<file path="src/rtl/vga_pkg.sv">
// Shared definitions for the VGA timing / pattern blocks.
// Holds the pattern encodings, the 640x480@60 default timing and the counter width.
// No logic; imported by vga_timing and vga_pattern_gen.
package vga_pkg;

    // Column/row counters are this wide; the total raster must fit in it.
    localparam int CNT_W     = 10;
    localparam int MAX_COUNT = 1 << CNT_W;

    // 640x480 @ 60 Hz default timing (25 MHz pixel clock).
    localparam int DEF_ACTIVE_COLS = 640;
    localparam int DEF_ACTIVE_ROWS = 480;
    localparam int DEF_H_FP        = 16;
    localparam int DEF_H_SYNC      = 96;
    localparam int DEF_H_BP        = 48;
    localparam int DEF_V_FP        = 10;
    localparam int DEF_V_SYNC      = 2;
    localparam int DEF_V_BP        = 33;

    typedef enum logic [2:0] {
        PAT_BLACK   = 3'd0,
        PAT_WHITE   = 3'd1,
        PAT_HALF    = 3'd2,
        PAT_BARS    = 3'd3,
        PAT_CHECKER = 3'd4,
        PAT_BORDER  = 3'd5,
        PAT_MOVING  = 3'd6,
        PAT_RSVD    = 3'd7
    } pattern_e;

endpackage

</file>
<file path="src/rtl/vga_timing.sv">
// Raster counters plus combinational sync / active / frame-marker decode.
// Latency: decode is combinational from the counter flops (registered by the parent).
// Backpressure: none, free-running at one pixel per clock.
// Ports: i_Clk, i_Rst (async, active high); o_Col/o_Row current counters;
//        o_HSync/o_VSync active-low syncs; o_Active visible area;
//        o_Frame_Start at (0,0); o_Frame_End at the last pixel of the frame.
module vga_timing
    import vga_pkg::*;
#(
    parameter int ACTIVE_COLS = DEF_ACTIVE_COLS,
    parameter int ACTIVE_ROWS = DEF_ACTIVE_ROWS,
    parameter int H_FP        = DEF_H_FP,
    parameter int H_SYNC      = DEF_H_SYNC,
    parameter int H_BP        = DEF_H_BP,
    parameter int V_FP        = DEF_V_FP,
    parameter int V_SYNC      = DEF_V_SYNC,
    parameter int V_BP        = DEF_V_BP
) (
    input  logic             i_Clk,
    input  logic             i_Rst,
    output logic [CNT_W-1:0] o_Col,
    output logic [CNT_W-1:0] o_Row,
    output logic             o_HSync,
    output logic             o_VSync,
    output logic             o_Active,
    output logic             o_Frame_Start,
    output logic             o_Frame_End
);

    localparam int TOTAL_COLS = ACTIVE_COLS + H_FP + H_SYNC + H_BP;
    localparam int TOTAL_ROWS = ACTIVE_ROWS + V_FP + V_SYNC + V_BP;
    localparam int HS_START   = ACTIVE_COLS + H_FP;
    localparam int HS_END     = HS_START + H_SYNC;
    localparam int VS_START   = ACTIVE_ROWS + V_FP;
    localparam int VS_END     = VS_START + V_SYNC;
    localparam logic [CNT_W-1:0] ONE = CNT_W'(1);

    logic [CNT_W-1:0] col_q, col_d;
    logic [CNT_W-1:0] row_q, row_d;
    logic             last_col;
    logic             last_row;

    always_comb begin
        last_col = (int'(col_q) == TOTAL_COLS - 1);
        last_row = (int'(row_q) == TOTAL_ROWS - 1);
        col_d    = col_q + ONE;
        row_d    = row_q;
        if (last_col) begin
            col_d = '0;
            row_d = last_row ? '0 : row_q + ONE;
        end
    end

    always_ff @(posedge i_Clk or posedge i_Rst) begin
        if (i_Rst) begin
            col_q <= '0;
            row_q <= '0;
        end else begin
            col_q <= col_d;
            row_q <= row_d;
        end
    end

    // Comparisons are done in int so ranges touching the counter limit cannot wrap.
    assign o_Col         = col_q;
    assign o_Row         = row_q;
    assign o_HSync       = !(int'(col_q) >= HS_START && int'(col_q) < HS_END);
    assign o_VSync       = !(int'(row_q) >= VS_START && int'(row_q) < VS_END);
    assign o_Active      = (int'(col_q) < ACTIVE_COLS) && (int'(row_q) < ACTIVE_ROWS);
    assign o_Frame_Start = (col_q == '0) && (row_q == '0);
    assign o_Frame_End   = last_col && last_row;

endmodule

</file>
<file path="src/rtl/vga_pattern_gen.sv">
// VGA timing plus runtime-selectable test-pattern engine, pin-ready outputs.
// Latency: one clock from counter value to every output (all in one register stage).
// Backpressure: none; the raster free-runs, i_Pattern is only sampled at pixel (0,0).
// Ports: i_Clk, i_Rst (async, active high), i_Pattern (3b select);
//        o_HSync/o_VSync active low, o_Red/o_Grn/o_Blu colour, o_Active,
//        o_Frame_Start pulse with pixel (0,0), o_Col/o_Row output pixel coordinates.
module vga_pattern_gen
    import vga_pkg::*;
#(
    parameter int VIDEO_WIDTH = 3,
    parameter int ACTIVE_COLS = DEF_ACTIVE_COLS,
    parameter int ACTIVE_ROWS = DEF_ACTIVE_ROWS,
    parameter int H_FP        = DEF_H_FP,
    parameter int H_SYNC      = DEF_H_SYNC,
    parameter int H_BP        = DEF_H_BP,
    parameter int V_FP        = DEF_V_FP,
    parameter int V_SYNC      = DEF_V_SYNC,
    parameter int V_BP        = DEF_V_BP,
    parameter int CHK_LOG2    = 5,
    parameter int BAR_W       = 32,
    parameter int BAR_STEP    = 4
) (
    input  logic                   i_Clk,
    input  logic                   i_Rst,
    input  logic [2:0]             i_Pattern,
    output logic                   o_HSync,
    output logic                   o_VSync,
    output logic [VIDEO_WIDTH-1:0] o_Red,
    output logic [VIDEO_WIDTH-1:0] o_Grn,
    output logic [VIDEO_WIDTH-1:0] o_Blu,
    output logic                   o_Active,
    output logic                   o_Frame_Start,
    output logic [CNT_W-1:0]       o_Col,
    output logic [CNT_W-1:0]       o_Row
);

    localparam int TOTAL_COLS = ACTIVE_COLS + H_FP + H_SYNC + H_BP;
    localparam int TOTAL_ROWS = ACTIVE_ROWS + V_FP + V_SYNC + V_BP;
    localparam int BAR_COLS   = ACTIVE_COLS / 8;
    localparam logic [VIDEO_WIDTH-1:0] FULL = '1;
    localparam logic [CNT_W-1:0] STEP_C = CNT_W'(BAR_STEP);

    if (TOTAL_COLS > MAX_COUNT || TOTAL_ROWS > MAX_COUNT) begin : g_chk_total
        $error("vga_pattern_gen: total raster exceeds the counter range");
    end
    if (ACTIVE_COLS % 8 != 0) begin : g_chk_cols
        $error("vga_pattern_gen: ACTIVE_COLS must be a multiple of 8");
    end
    if (BAR_W > ACTIVE_COLS) begin : g_chk_bar
        $error("vga_pattern_gen: BAR_W wider than the active area");
    end

    logic [CNT_W-1:0] t_col, t_row;
    logic             t_hsync, t_vsync, t_active, t_frame_start, t_frame_end;

    vga_timing #(
        .ACTIVE_COLS(ACTIVE_COLS), .ACTIVE_ROWS(ACTIVE_ROWS),
        .H_FP(H_FP), .H_SYNC(H_SYNC), .H_BP(H_BP),
        .V_FP(V_FP), .V_SYNC(V_SYNC), .V_BP(V_BP)
    ) u_timing (
        .i_Clk         (i_Clk),
        .i_Rst         (i_Rst),
        .o_Col         (t_col),
        .o_Row         (t_row),
        .o_HSync       (t_hsync),
        .o_VSync       (t_vsync),
        .o_Active      (t_active),
        .o_Frame_Start (t_frame_start),
        .o_Frame_End   (t_frame_end)
    );

    pattern_e         pattern_q, pattern_d;
    logic [CNT_W-1:0] bar_pos_q, bar_pos_d;
    logic [2:0]       bar_idx;
    logic             in_bar;

    logic                   hsync_q, hsync_d;
    logic                   vsync_q, vsync_d;
    logic [VIDEO_WIDTH-1:0] red_q, red_d;
    logic [VIDEO_WIDTH-1:0] grn_q, grn_d;
    logic [VIDEO_WIDTH-1:0] blu_q, blu_d;
    logic                   active_q, active_d;
    logic                   frame_start_q, frame_start_d;
    logic [CNT_W-1:0]       col_q, col_d;
    logic [CNT_W-1:0]       row_q, row_d;

    // pattern_d feeds the colour decode directly, so a select sampled at (0,0)
    // already governs that pixel and stays frozen for the rest of the frame.
    // bar_pos steps on the last pixel of a frame, so the new position is in the
    // flop when (0,0) is coloured; the first frame after reset draws at 0.
    always_comb begin
        pattern_d = pattern_q;
        if (t_frame_start) begin
            pattern_d = pattern_e'(i_Pattern);
        end
        bar_pos_d = bar_pos_q;
        if (t_frame_end) begin
            if (int'(bar_pos_q) + BAR_STEP > ACTIVE_COLS - BAR_W) begin
                bar_pos_d = '0;
            end else begin
                bar_pos_d = bar_pos_q + STEP_C;
            end
        end
    end

    // Vertical-bar index from seven constant edge comparators; the lowest
    // edge the column is below wins.
    always_comb begin
        bar_idx = 3'd7;
        for (int k = 6; k >= 0; k--) begin
            if (int'(t_col) < (k + 1) * BAR_COLS) begin
                bar_idx = 3'(k);
            end
        end
        in_bar = (int'(t_col) >= int'(bar_pos_q)) &&
                 (int'(t_col) < int'(bar_pos_q) + BAR_W);
    end

    always_comb begin
        red_d = '0;
        grn_d = '0;
        blu_d = '0;
        if (t_active) begin
            case (pattern_d)
                PAT_WHITE: begin
                    red_d = FULL; grn_d = FULL; blu_d = FULL;
                end
                PAT_HALF: begin
                    red_d = FULL;
                    if (int'(t_col) < ACTIVE_COLS / 2) grn_d = FULL;
                end
                PAT_BARS: begin
                    red_d = {VIDEO_WIDTH{bar_idx[2]}};
                    grn_d = {VIDEO_WIDTH{bar_idx[1]}};
                    blu_d = {VIDEO_WIDTH{bar_idx[0]}};
                end
                PAT_CHECKER: begin
                    if (t_col[CHK_LOG2] ^ t_row[CHK_LOG2]) begin
                        red_d = FULL; grn_d = FULL; blu_d = FULL;
                    end
                end
                PAT_BORDER: begin
                    if (t_col == '0 || int'(t_col) == ACTIVE_COLS - 1 ||
                        t_row == '0 || int'(t_row) == ACTIVE_ROWS - 1) begin
                        red_d = FULL; grn_d = FULL; blu_d = FULL;
                    end
                end
                PAT_MOVING: begin
                    blu_d = FULL;
                    if (in_bar) begin
                        red_d = FULL; grn_d = FULL;
                    end
                end
                default: ;
            endcase
        end
        hsync_d       = t_hsync;
        vsync_d       = t_vsync;
        active_d      = t_active;
        frame_start_d = t_frame_start;
        col_d         = t_col;
        row_d         = t_row;
    end

    always_ff @(posedge i_Clk or posedge i_Rst) begin
        if (i_Rst) begin
            pattern_q     <= PAT_BLACK;
            bar_pos_q     <= '0;
            hsync_q       <= 1'b1;
            vsync_q       <= 1'b1;
            red_q         <= '0;
            grn_q         <= '0;
            blu_q         <= '0;
            active_q      <= 1'b0;
            frame_start_q <= 1'b0;
            col_q         <= '0;
            row_q         <= '0;
        end else begin
            pattern_q     <= pattern_d;
            bar_pos_q     <= bar_pos_d;
            hsync_q       <= hsync_d;
            vsync_q       <= vsync_d;
            red_q         <= red_d;
            grn_q         <= grn_d;
            blu_q         <= blu_d;
            active_q      <= active_d;
            frame_start_q <= frame_start_d;
            col_q         <= col_d;
            row_q         <= row_d;
        end
    end

    assign o_HSync       = hsync_q;
    assign o_VSync       = vsync_q;
    assign o_Red         = red_q;
    assign o_Grn         = grn_q;
    assign o_Blu         = blu_q;
    assign o_Active      = active_q;
    assign o_Frame_Start = frame_start_q;
    assign o_Col         = col_q;
    assign o_Row         = row_q;

endmodule

</file>
<file path="config.mk">
export PLATFORM = ihp-sg13g2
export DESIGN_NAME = vga_pattern_gen
export DESIGN_NICKNAME = d
export VERILOG_FILES = /design/src/rtl/vga_pkg.sv /design/src/rtl/vga_timing.sv /design/src/rtl/vga_pattern_gen.sv
export SDC_FILE = /design/constraint.sdc
export NUM_CORES = 1
export LEC_CHECK = 0
export ABC_CLOCK_PERIOD_IN_PS = 2000
export BUFFER_PORTS_ARGS = -buffer_cell sg13g2_buf_2
export CAP_MARGIN = 20
export CORE_AREA = 24 24 114 134
export DETAILED_ROUTE_END_ITERATION = 16
export DIE_AREA = 0 0 138 158
export PLACE_DENSITY = 0.8
export SETUP_SLACK_MARGIN = 0.02
export SKIP_CTS_REPAIR_TIMING = 1
export SLEW_MARGIN = 20
export SYNTH_ARGS = -nofsm -noshare
export SYNTH_HDL_FRONTEND = slang
export SYNTH_SLANG_ARGS = --single-unit
</file>
<file path="constraint.sdc">
create_clock -name i_Clk -period 2 [get_ports i_Clk]
set_input_delay 0.1 -clock i_Clk [delete_from_list [all_inputs] [get_ports i_Clk]]
set_output_delay 0.1 -clock i_Clk [all_outputs]
set_load 0.1 [all_outputs]
</file>
Yosys cells after proc, flatten, opt, wreduce, memory -nomap -nowiden
Index checks and enable logic that the tools add are counted.
- add/subtract/negate cells: 5
- multiply operators: 0
- divide/modulo/power cells: 0
- $lt $le $gt $ge: 16
- eq/ne operators: 10
- shift-type cells: 0
- muxes and demuxes: 21
- bitwise gates (word level): 1
- reductions and logical operators: 15
- operators by type and width (cell ; count):
    $lt 10x9->1 const B ; 5
    $mux 3 ; 14
    $eq 10x10->1 const B ; 3
    $lt 10x10->1 const B ; 3
    $mux 10 ; 3
    $add 10x1->10 const B ; 2
    $logic_not 10->1 ; 2
    $lt 10x8->1 const B ; 2
    $pmux 3 s6 ; 1
    $pmux 3 s5 ; 1
    $pmux 3 s4 ; 1
    $add 10x3->11 const B ; 1
    $add 10x6->11 const B ; 1
    $gt 11x10->1 const B ; 1
    $lt 10x11->1 ; 1
    $add 10x3->10 const B ; 1
    $eq 10x9->1 const B ; 1
    $ge 10x10->1 ; 1
    $ge 10x10->1 const B ; 1
    $ge 10x9->1 const B ; 1
    $lt 10x7->1 const B ; 1
    $eq 3x3->1 const B ; 3
    $eq 3x2->1 const B ; 2
    $logic_and 1x1->1 ; 6
    6 further kinds ; 10
- flip-flop bits (word level): 66
- bits in latches: 0
- bits in writable memories: 0
- bits in read-only memories: 0
- input port bits: 5
- output and inout port bits: 33
- word-level logic and storage cells: 81
- memories: 0

Longest topological paths before layout
Gate-level depths: netlist of the first run.
- depth in word-level cells: 10
- depth in mapped cells: 9
- gate-level depth less buffers: 8

Hierarchy
From an unflattened synthesis of the first run, not the netlist that was laid out.
- cell total of the unflattened synthesis: 325
- area, all modules: 5510.0 um^2
- modules (own cells, without submodules) (module ; instances ; cells an instance ; area an instance (um^2) ; seq. area each (um^2)):
    vga_pattern_gen ; 1 ; 206 ; 3521.6 ; 1861.6
    vga_timing ; 1 ; 119 ; 1988.4 ; 979.8

Least setup slack after synthesis of the first run
OpenSTA, ideal clock, no wires.
- path type: register to register
- start: register u_timing.row_q[5] (netlist: u_timing.o_Row[5])
- end: register blu_q[1] (netlist: o_Blu[1])
- setup time: 0.128 ns
- arrival time: 1.311 ns
- data required time: 1.872 ns
- setup slack: 0.561 ns
- stages on the path, launching flop included: 9
- path buffers: 1
- clock period less this slack: 1.439 ns
- cells stage by stage: dfrbpq_1 buf_8 or4_1 nand3b_1 nor2_2 mux2_2 nor4_1 o21ai_1 a21oi_1
- word-level cells in the longest chain between the ends: 7
- elaborated cells on any way between the ends: 19
- those cells by class: 1 x order compare; 6 x eq/ne; 5 x mux; 1 x bitwise; 6 x reduce/logical
- ends and longest elaborated chain (element ; line ; text):
    start, declared ; vga_timing.sv:39 ; logic [CNT_W-1:0] row_q, row_d;
    start signal, assigned ; vga_timing.sv:60 ; row_q <= row_d;
    $logic_not 10->1 (*) ; vga_timing.sv:70 ; assign o_Frame_Start = (col_q == '0) && (row_q == '0);
    $logic_and 1x1->1 (*) ; vga_timing.sv:70 ;
    via frame_start_d ; vga_pattern_gen.sv:83 ; logic frame_start_q, frame_start_d;
    $mux 3 (*) ; vga_pattern_gen.sv:93 ; if (t_frame_start) begin
    $eq 3x3->1 / $eq 3x1->1 (equally long branches) ; vga_pattern_gen.sv:124 ; case (pattern_d)
    $reduce_or 2->1 (no source line) ; n/a ;
    $pmux 3 s4 (*) ; vga_pattern_gen.sv:124 ;
    $mux 3 (*) ; vga_pattern_gen.sv:123 ; if (t_active) begin
    end signal, assigned ; vga_pattern_gen.sv:185 ; blu_q <= blu_d;
    end, declared ; vga_pattern_gen.sv:81 ; logic [VIDEO_WIDTH-1:0] blu_q, blu_d;
The timed path passes the listed nets; every way through them passes the cells marked *.
A chain may end at the register's enable or synchronous reset.

Final worst setup path of the first run
- start: register u_timing.row_q[6] (netlist: u_timing.o_Row[6])
- end: register blu_q[1] (netlist: o_Blu[1])
Same word-level chain as after synthesis.

==> results of run 1 <==
-- layer usage --
metal | track usage | part of all wire | vias up
Metal1 | - | - | 1271
Metal2 | 0.182 | 0.58 | 1115
Metal3 | 0.0808 | 0.39 | 74
Metal4 | 0 | 0.035 | 2
Metal5 | 0 | 0.0027 | -
-- stage by stage --
| step | hold slack (ns) | power [mW] | worst slack, ns | area [sq um] | utilization |
|---|---|---|---|---|---|
| after CTS | -0.0133 | 2.61 | 0.405 | 6200 | 0.653 |
| after detailed placement | 0.239 | 1.67 | 0.416 | 5780 | 0.608 |
| after floorplan | 0.191 | 1.65 | 0.561 | 5420 | - |
| after global routing | 0.0149 | 2.67 | 0.235 | 6220 | 0.654 |
| after global placement | 0.240 | 1.67 | 0.440 | 5780 | 0.608 |
| final | 0.0342 | 2.60 | 0.383 | 6220 | 0.654 |
-- synthesized netlist by cell type (3+ instances only) --
| cell | number |
|---|---|
| a21o_1 | 5 |
| nand2_1 | 23 |
| o21ai_1 | 34 |
| and2_1 | 15 |
| xnor2_1 | 12 |
| xor2_1 | 6 |
| nand2b_1 | 13 |
| buf_1 | 17 |
| nor2b_1 | 10 |
| a21oi_1 | 10 |
| nand3b_1 | 5 |
| nand3_1 | 8 |
| dfrbpq_1 | 58 |
| nand4_1 | 10 |
| inv_1 | 16 |
| nor2_1 | 20 |
| a221oi_1 | 5 |
| mux2_1 | 3 |
| nor4_1 | 7 |
| mux2_2 | 4 |
| and3_1 | 4 |
| a22oi_1 | 4 |
| nor3_1 | 8 |
-- cells by family (layout without fill, tap and decap cells) --
family,after synthesis,after routing,synth area share
DFF,58,58,0.525
muxes,8,8,0.0318
buffers and inverters,36,105,0.0492
xor gates and xnor gates,18,18,0.0482
and+or+nand+nor,137,137,0.239
AOI/OAI and AO/OA,58,58,0.107
-- worst min-delay path by stage --
stage | depth (start not counted) | slack [ns] | end | from
after floorplan | 0 | 0.19 | o_Col[7]$_DFF_PP0_ | u_timing.o_Col[7]$_DFF_PP0_
after global placement | 0 | 0.24 | o_Col[5]$_DFF_PP0_ | u_timing.o_Col[5]$_DFF_PP0_
after detailed placement | 0 | 0.24 | o_Col[5]$_DFF_PP0_ | u_timing.o_Col[5]$_DFF_PP0_
after CTS | 2 | -0.01 | pattern_q[2]$_DFF_PP0_ | i_Pattern[2]
after global routing | 2 | 0.01 | pattern_q[1]$_DFF_PP0_ | i_Pattern[1]
final | 2 | 0.03 | pattern_q[1]$_DFF_PP0_ | i_Pattern[1]
-- report_power, final --
group / switching [mW] / internal, mW / total, mW
clock: 0.329 / 0.610 / 0.939
sequential: 0.00355 / 1.56 / 1.56
combinational: 0.0776 / 0.0225 / 0.100
total: 0.410 / 2.19 / 2.60
-- critical path: cells and delay by family, from the launching register on --
family | cells | cell delay [ns]
simple gates | 4 | 0.83
mux | 1 | 0.24
flops | 1 | 0.23
compound gates | 2 | 0.19
-- layout make-up --
cell class | count | area (sq um)
Fill cell | 456 | 3280
Multi-Input combinational cell | 221 | 2310
Sequential cell | 58 | 2840
Inverter | 16 | 87.1
Clock inverter | 6 | 32.7
Clock buffer | 17 | 392
Timing Repair Buffer | 66 | 555
-- sequential cells by signal, indices dropped and copies added, names as in the netlist, 3 cells and up --
register        cells
o_Col              10
o_Row              10
u_timing.o_Col     10
u_timing.o_Row     10
bar_pos_q           8
pattern_q           3
==> metrics.md, run 1 <==
| Metric | Value |
|---|---|
| Pins over their fanout limit | `1` |
| Run status | `finished, violations left` |
| Reg2Reg Setup Slack | `0.38 ns` |
| Vias | `2462` |
| Clock Sink Count | `58` |
| Max clock buf depth | `2` |
| Worst Setup End Kind | `flop` |
| Crit-path max FO | `7` |
| CTS tree | `built` |
| Worst-Skew Late Latency | `0.33 ns` |
| Reg2Reg Depth | `7` |
| CP Launch Type | `flop` |
| Worst Hold Class | `in2reg` |
| DR WL Metal4 | `327 um` |
| Tapcells | `0` |
| P per Cell Area | `~420 nW/um^2` |
| Num rows | `28` |
| Die area | `around 22000 sq um` |
| Max-cap violations | `0` |
| Die Y | `between 150 and 200 um` |
| CP arrival | `roughly 1.8 ns` |
| P_leak | `between 200 and 250 nW` |
| Worst-margin pin slew | `0.336 ns` |
| Fin crit share | `0.809` |
| Failing checks | `max-fanout violations` |
| Ant. Diodes | `0` |
| Seq/Total Area, Yosys | `0.525` |
| Gr usage total | `0.0620` |
| Antenna violations before repair | `0` |
| DR WL/cell | `between 20 and 25 um` |
| WL final | `9400 um` |
| Area Overhead vs Synth | `14.8%` |
| Post-Layout Cell Count | `384` |
| Commonest non-fill, non-tap cells in the layout | `58 x dfrbpq_1, 37 x buf_2, 34 x o21ai_1` |
| Mapped Avg Cell Area | `17.2 sq um` |
| Synth area leader | `dfrbpq_1` |
| CTS clk-pin slew, worst paths | `0.03 ns` |
| Max transition margin | `0.866` |
| Ys Warns | `1` |
| Most common cell after layout, fill and taps aside | `dfrbpq_1` |
| Max Fclk | `618 MHz` |
| GPL Wtd Cong | `0.528` |
| Slowest Stage Delay on Critical Path | `0.24 ns` |
| Slew Limit Fails | `0` |
| Reg2reg end | `o_Blu[1]$_DFF_PP0_` |
| Reg2reg start | `u_timing.o_Row[6]$_DFFE_PP0P_` |
| Number of global-route vias before repair | `2415` |
| CP Cell Sequence | `or4_1 > nand3b_1 > nor2_2 > mux2_2 > nor4_1 > o21ai_1 > a21oi_1` |
| Critical path origin | `u_timing.o_Row[6]$_DFFE_PP0P_` |
| Iter 0 DRT Violations | `between 100 and 150` |
| Synth cell types | `36` |
| Die width | `138 um` |
| Starting Density | `0.570` |
| Layout net count | `385` |
| Synth top area cells | `dfrbpq_1 52%, o21ai_1 5.7%, xnor2_1 3.2%` |
| RSZ-0062 raised after global routing | `false` |
| Wire length on Metal2 | `roughly 5400 um` |
| CTS Root Cell | `buf_4` |
| TritonRoute pass-1 iters | `4` |
| Fin crit period | `approximately 1.6 ns` |
| Largest net degree at the start of global routing | `17` |
| Worst Clk Skew | `0.00397 ns` |
| Worst IR Drop VDD | `3860 uV` |
| Hpwl dp | `7190 um` |
| Register bit count reported by yosys | `58` |
| Final hold vios | `0` |
| Placed cell count | `360` |
| Critical path type | `reg2reg` |
| First-pass GRT wire length | `15200 um` |
| Worst Path Required | `2.19 ns` |
| Synthesized area | `5420 sq um` |
| Fin Setup TNS | `0 ns` |
| Worst setup endpoint | `o_Blu[1]$_DFF_PP0_` |
| Grt ovf | `0` |
| Mapped Nets | `320` |
| Number of H-tree levels | `4` |
| Cells after Synth | `315` |
| Vias per cell | `6.41` |
| Prevailing post-synth register cell | `dfrbpq_1` |
| Metal3 WL | `3640 um` |
| Crit-path slowest cell | `or4_1` |
| Io pins | `38` |
| Yosys top cell area share | `0.525` |
| I/O Buffers | `37` |
| Residual DRC count | `0` |
| Ratio of cells with drive above 1 in the final layout | `0.172` |
| Num CTS Buffers | `17` |
| CORE AREA | `9500 sq um` |
| Antenna Nets Post-Route | `0` |
| Setup-failing EPs final | `0` |
No activity file was read; power rests on OpenSTA's default activity.
==> run 2, diff against run 1 <==
--- a/config.mk
+++ b/config.mk
@@ -5,13 +5,13 @@
 export SDC_FILE = /design/constraint.sdc
 export NUM_CORES = 1
 export LEC_CHECK = 0
-export ABC_CLOCK_PERIOD_IN_PS = 2000
+export ABC_CLOCK_PERIOD_IN_PS = 1400
 export BUFFER_PORTS_ARGS = -buffer_cell sg13g2_buf_2
 export CAP_MARGIN = 20
-export CORE_AREA = 24 24 114 134
+export CORE_AREA = 24 24 119 140
 export DETAILED_ROUTE_END_ITERATION = 16
-export DIE_AREA = 0 0 138 158
-export PLACE_DENSITY = 0.8
+export DIE_AREA = 0 0 143 164
+export PLACE_DENSITY = 0.76
 export SETUP_SLACK_MARGIN = 0.02
 export SKIP_CTS_REPAIR_TIMING = 1
 export SLEW_MARGIN = 20
==> constraint.sdc (replaced) <==
create_clock -name i_Clk -period 1.4 [get_ports i_Clk]
set_input_delay 0.07 -clock i_Clk [delete_from_list [all_inputs] [get_ports i_Clk]]
set_output_delay 0.07 -clock i_Clk [all_outputs]
set_load 0.1 [all_outputs]
==> metrics.md, run 2 (synthesized netlist as in run 1, its figures left out) <==
| Metric | Value |
|---|---|
| Fin crit period | `1.46 ns (-0.162 ns)` |
| Worst Setup End Kind | `flop` |
| Vias | `2662 (+8.1%)` |
| Setup-failing EPs final | `3 (+3)` |
| Fillcell total | `534 (+17%)` |
| Residual DRC count | `0 (unchanged)` |
| Crit-path slowest cell | `mux2_2` |
| RSZ-0062 raised after global routing | `true` |
| Fin crit share | `1.04 (+0.231)` |
| Hpwl dp | `7900 um (+9.9%)` |
| Max clock buf depth | `2 (unchanged)` |
| Max Fclk | `687 MHz (+11%)` |
| CTS tree | `built` |
| Gr usage total | `0.0623 (+0.000240)` |
| CP Cell Sequence | `or4_1 > nand3b_1 > nor2_2 > mux2_2 > mux2_1 > a22oi_1 > nand2b_1` |
| First-pass GRT wire length | `16300 um (+7.4%)` |
| Slowest Stage Delay on Critical Path | `0.24 ns (about the same)` |
| P per Cell Area | `549 nW/um^2 (+31%)` |
| Failing checks | `max-fanout violations, negative setup slack` |
| Crit-path max FO | `6 (-1)` |
| Num rows | `30 (+7.1%)` |
| Largest net degree at the start of global routing | `17 (unchanged)` |
| WL final | `10200 um (+8.9%)` |
| Number of H-tree levels | `4 (unchanged)` |
| Worst-margin pin slew | `0.225 ns (-0.112 ns)` |
| Family with the most delay on the worst path | `simple AND/OR/NAND/NOR gates` |
| Post-Layout Cell Count | `443 (+15%)` |
| P_leak | `292 nW (+19%)` |
| Io pins | `38 (unchanged)` |
| Switch Pwr | `0.585 mW (+43%)` |
| Antenna violations before repair | `0 (unchanged)` |
| GPL Wtd Cong | `0.489 (-7.4%)` |
| Max transition margin | `0.910 (+0.0446)` |
| Max-cap violations | `0 (unchanged)` |
| Number of global-route vias before repair | `2584 (+7.0%)` |
| CP Launch Type | `flop` |
| Die width | `143 um (+3.6%)` |
| Antenna Nets Post-Route | `0 (unchanged)` |
| Critical path type | `reg2reg` |
| Starting Density | `0.505 (-0.0650)` |
| Reg power frac | `0.600 (about the same)` |
| Pins over their fanout limit | `1 (unchanged)` |
| Tapcells | `0 (unchanged)` |
| Grt ovf | `0 (unchanged)` |
| Run status | `finished, violations left` |
| Worst Hold Class | `in2reg` |
| Die area | `23500 sq um (+7.6%)` |
| Final hold vios | `0 (unchanged)` |
| Worst-Skew Late Latency | `0.32 ns (about the same)` |
| Internal power | `3.13 mW (+43%)` |
| I/O Buffers | `37 (unchanged)` |
| Sw frac | `0.157 (-0.000492)` |
| Worst Clk Skew | `0.00354 ns (-0.000430 ns)` |
| Most common cell after layout, fill and taps aside | `buf_1` |
| Slew Limit Fails | `0 (unchanged)` |
| CP arrival | `1.66 ns (-0.15 ns)` |
| Die Y | `164 um (+3.8%)` |
| Vias per cell | `6.01 (-6.3%)` |
| Ant. Diodes | `0 (unchanged)` |
| Combinational share of power | `0.039 (about the same)` |
| DR WL/cell | `23.1 um (-5.6%)` |
| Final setup margin | `-0.0558 ns (-0.438 ns)` |
| CTS Root Cell | `buf_4` |
| Worst Path Required | `1.61 ns (-0.58 ns)` |
| Commonest non-fill, non-tap cells in the layout | `72 x buf_1, 54 x dfrbpq_1, 44 x buf_2` |
| Worst IR Drop VDD | `7710 uV (+99%)` |
| Fin Setup TNS | `-0.119 ns (-0.119 ns)` |
| Clock share of power | `0.360 (about the same)` |
| Ratio of cells with drive above 1 in the final layout | `0.199 (+0.0268)` |
| Area Overhead vs Synth | `24.9%` |
| Clock Sink Count | `58 (unchanged)` |
| Iter 0 DRT Violations | `124 (-15%)` |
| CORE AREA | `10700 sq um (+13%)` |
| Buf+Inv Stages, Crit Path | `0 (unchanged)` |
| TritonRoute pass-1 iters | `4 (unchanged)` |
| Placed cell count | `408 (+13%)` |
| Num CTS Buffers | `17 (unchanged)` |
| CTS clk-pin slew, worst paths | `0.03 ns (about the same)` |
| Layout net count | `444 (+15%)` |
[run 2: cell types whose count changed in the layout (fill, tap and decap cells not counted), moves of 2 or more]
| cell | change |
|---|---|
| buf_4 | +5 |
| buf_1 | +44 |
| buf_2 | +7 |
| dfrbpq_2 | +4 |
| dfrbpq_1 | -4 |
| buf_8 | +2 |
[run 2: worst paths after layout]
check / startpoint / endpoint / slack, ns / cells past startpoint
max reg2reg: u_timing.o_Row[6]$_DFFE_PP0P_ / o_Red[1]$_DFF_PP0_ / -0.06 / 7
max in group asynchronous: i_Rst / u_timing.o_Row[7]$_DFFE_PP0P_ / 0.91 / 4
max: u_timing.o_Row[6]$_DFFE_PP0P_ / o_Red[1]$_DFF_PP0_ / -0.06 / 7
min: i_Pattern[0] / pattern_q[0]$_DFF_PP0_ / 0.07 / 4
min in group asynchronous: i_Rst / bar_pos_q[2]$_DFFE_PP0P_ / 0.10 / 2
min reg2reg: u_timing.o_Row[4]$_DFFE_PP0P_ / o_Row[4]$_DFF_PP0_ / 0.27 / 0
[run 2: final cells by class]
class / instances / area, sq um / share of cell area
Sequential cell: 58 / 2850 / 0.421
Multi-Input combinational cell: 221 / 2330 / 0.345
Timing Repair Buffer: 125 / 1070 / 0.159
Clock buffer: 17 / 392 / 0.0579
Inverter: 16 / 87.1 / 0.0129
Clock inverter: 6 / 32.7 / 0.00483
[run 2: routing by layer]
layer | track usage | share of wire | vias up | routed length [um]
Metal5 | 0 | 0 | - | 0
Metal4 | 0 | 0.043 | 0 | 438
Metal3 | 0.0845 | 0.37 | 89 | 3830
Metal2 | 0.175 | 0.58 | 1186 | 5970
Metal1 | - | - | 1387 | -
[run 2: through the flow]
step / hold slack [ns] / power, mW / worst slack [ns] / utilization / area (sq um)
after floorplan: 0.191 / 2.36 / 0.0265 / - / 5430
after global placement: 0.255 / 2.39 / 0.00242 / 0.577 / 6180
after CTS: -0.0374 / 3.74 / -0.0246 / 0.616 / 6610
after global routing: 0.0564 / 3.82 / -0.124 / 0.631 / 6770
after detailed placement: 0.257 / 2.39 / -0.0147 / 0.577 / 6180
final: 0.0744 / 3.72 / -0.0558 / 0.631 / 6770
[run 2: worst register-to-register path, delay by kind of cell, from the launching register on]
family / cells / stage delay, ns
mux: 2 / 0.41
simple gates: 4 / 0.66
compound gates: 1 / 0.09
flops: 1 / 0.18
[run 2: power by group through the flow]
stage / clock network, mW / registers (mW) / logic [mW]
finish: 1.34 / 2.23 / 0.147
global route: 1.44 / 2.23 / 0.155
CTS: 1.37 / 2.23 / 0.145
detailed placement: 0 / 2.25 / 0.145
global placement: 0 / 2.25 / 0.143
floorplan: 0 / 2.27 / 0.0884
==> run 3, diff against run 2 <==
--- a/config.mk
+++ b/config.mk
@@ -12,7 +12,7 @@
 export DETAILED_ROUTE_END_ITERATION = 16
 export DIE_AREA = 0 0 143 164
 export PLACE_DENSITY = 0.76
-export SETUP_SLACK_MARGIN = 0.02
+export SETUP_SLACK_MARGIN = 0.3
 export SKIP_CTS_REPAIR_TIMING = 1
 export SLEW_MARGIN = 20
 export SYNTH_ARGS = -nofsm -noshare
==> metrics.md, run 3 (synthesized netlist as in run 1, its figures left out) <==
| Metric | Value |
|---|---|
| Run status | `finished, violations left` |
| Failing checks | `negative hold slack, max-fanout violations, negative setup slack` |
| Io pins | `38 (unchanged)` |
| Slew Limit Fails | `0 (unchanged)` |
| Slowest Stage Delay on Critical Path | `0.23 ns (about the same)` |
| Number of H-tree levels | `4 (unchanged)` |
| Reg2reg end | `bar_pos_q[8]$_DFFE_PP0P_` |
| Min-Delay Endpoint | `pattern_q[1]$_DFF_PP0_` |
| I/O Buffers | `37 (unchanged)` |
| Family with the most delay on the worst path | `simple AND/OR/NAND/NOR gates` |
| Die area | `23500 sq um (unchanged)` |
| Pins over their fanout limit | `1 (unchanged)` |
| Cell mode on critical path | `buf_1` |
| Fin crit period | `1.46 ns (+0.00430 ns)` |
| CP Launch Type | `flop` |
| CP arrival | `1.65 ns (about the same)` |
| CP Cell Sequence | `buf_1 > buf_1 > nand2_2 > nor4_2 > buf_2 > nand4_1 > buf_4 > nand3b_1 > o21ai_1` |
| Reg2reg start | `u_timing.o_Col[4]$_DFF_PP0_` |
| CTS tree | `built` |
| Num CTS Buffers | `17 (unchanged)` |
| Placed cell count | `415 (+1.7%)` |
| Worst Setup End Kind | `flop` |
| Worst Clk Skew | `0.00684 ns (+0.00329 ns)` |
| Fin crit share | `1.04 (+0.00307)` |
| DR WL/cell | `21.9 um (-5.3%)` |
| Vias | `2707 (+1.7%)` |
| Number of global-route vias before repair | `2578 (-0.23%)` |
| Hold_sp | `i_Pattern[1]` |
| Vias per cell | `5.94 (-1.2%)` |
| Commonest non-fill, non-tap cells in the layout | `83 x buf_1, 55 x dfrbpq_1, 48 x buf_2` |
| CTS clk-pin slew, worst paths | `0.03 ns (about the same)` |
| P_leak | `282 nW (-3.4%)` |
| Max transition margin | `0.904 (-0.00655)` |
| Pre-CTS setup slack | `-0.0498 ns (-0.0351 ns)` |
| RSZ-0062 raised after global routing | `true` |
| Crit-path max FO | `6 (unchanged)` |
| Buf+Inv Stages, Crit Path | `4 (+4)` |
| Num rows | `30 (unchanged)` |
| Worst Path Required | `1.59 ns (-0.02 ns)` |
| GPL Wtd Cong | `0.508 (+4.0%)` |
| Reg2Reg Setup Slack | `-0.06 ns (about the same)` |
| Reg2Reg Depth | `9 (+2)` |
| CTS Root Cell | `buf_4` |
| Antenna Nets Post-Route | `0 (unchanged)` |
| Hpwl dp | `7670 um (-2.9%)` |
| Worst-Skew Late Latency | `0.33 ns (about the same)` |
| Area Overhead vs Synth | `26.2%` |
| WL final | `9980 um (-2.5%)` |
| Starting Density | `0.505 (unchanged)` |
| Worst IR Drop VDD | `4540 uV (-41%)` |
| Ratio of cells with drive above 1 in the final layout | `0.197 (-0.00128)` |
| First-pass GRT wire length | `16000 um (-2.2%)` |
| Final hold vios | `1 (+1)` |
| P per Cell Area | `560 nW/um^2 (+1.9%)` |
| Ant. Diodes | `0 (unchanged)` |
| Most common cell after layout, fill and taps aside | `buf_1` |
| Gr usage total | `0.0609 (-0.00144)` |
| TritonRoute pass-1 iters | `4 (unchanged)` |
| Iter 0 DRT Violations | `146 (+18%)` |
| Critical path origin | `u_timing.o_Col[4]$_DFF_PP0_` |
| Final setup margin | `-0.0601 ns (-0.00430 ns)` |
| Die Y | `164 um (unchanged)` |
| Antenna violations before repair | `0 (unchanged)` |
| Grt ovf | `0 (unchanged)` |
| Die width | `143 um (unchanged)` |
| Hold Path Cell Cnt | `2 (-2)` |
| Setup-failing EPs final | `12 (+9)` |
| Clock Sink Count | `58 (unchanged)` |
| Layout net count | `448 (+0.90%)` |
| Worst-margin pin slew | `0.241 ns (+0.0164 ns)` |
| CORE AREA | `10700 sq um (unchanged)` |
| Max clock buf depth | `2 (unchanged)` |
| Worst Hold Class | `in2reg` |
| Total power | `3.83 mW (+2.9%)` |
| Crit-path slowest cell | `dfrbpq_1` |
| Max Fclk | `685 MHz (-0.29%)` |
| Largest net degree at the start of global routing | `17 (unchanged)` |
| Max-cap violations | `0 (unchanged)` |
| Residual DRC count | `0 (unchanged)` |
| Tapcells | `0 (unchanged)` |
| Smallest hold slack | `-0.00805 ns (-0.0824 ns)` |
| Critical path type | `reg2reg` |
| Post-Layout Cell Count | `456 (+2.9%)` |
## run 3: metal layers
| layer | global-route usage | routed length [um] | up-vias |
|---|---|---|---|
| Metal5 | 0 | 0 | - |
| Metal4 | 0.00119 | 526 | 0 |
| Metal3 | 0.0846 | 3840 | 100 |
| Metal2 | 0.167 | 5610 | 1194 |
| Metal1 | - | - | 1413 |
## run 3: metrics by stage
stage / utilization / instance area (sq um) / hold slack [ns] / setup TNS [ns]
2_1_floorplan: - / 5440 / 0.191 / 0
3_3_place_gp: 0.582 / 6240 / 0.249 / 0
3_5_place_dp: 0.582 / 6240 / 0.244 / -0.197
4_1_cts: 0.627 / 6730 / -0.0314 / -0.390
5_1_grt: 0.638 / 6840 / -0.0340 / -2.06
6_report: 0.638 / 6840 / -0.00805 / -0.339
## run 3: worst max-delay path by stage
stage,to,slack (ns),cells past startpoint
floorplan,o_Red[1]$_DFF_PP0_,0.03,8
global placement,o_Red[1]$_DFF_PP0_,0.0002,7
detailed placement,o_Red[1]$_DFF_PP0_,-0.05,7
CTS,o_Red[1]$_DFF_PP0_,-0.07,7
global route,o_Grn[1]$_DFF_PP0_,-0.19,7
finish,bar_pos_q[8]$_DFFE_PP0P_,-0.06,9
## run 3: worst reg2reg max path, stage delays in order (launching register included)
cell and delay, ns:
dfrbpq_1 0.23, buf_1 0.10, buf_1 0.11, nand2_2 0.08
nor4_2 0.14, buf_2 0.13, nand4_1 0.12, buf_4 0.12
nand3b_1 0.16, o21ai_1 0.13
## run 3: where the power goes
part           internal (mW)  switching (mW)
Clock                  0.944           0.505
Sequential              2.23         0.00490
Combinational         0.0370           0.111
Total                   3.21           0.621
## run 3: final cells by class
| type | count | area [sq um] |
|---|---|---|
| clock buffers | 26 | 457 |
| clock inverters | 6 | 32.7 |
| fillers | 563 | 3890 |
| inverters | 16 | 90.7 |
| multi-input cells | 221 | 2330 |
| flip-flops and latches | 58 | 2850 |
| repair buffers | 129 | 1080 |
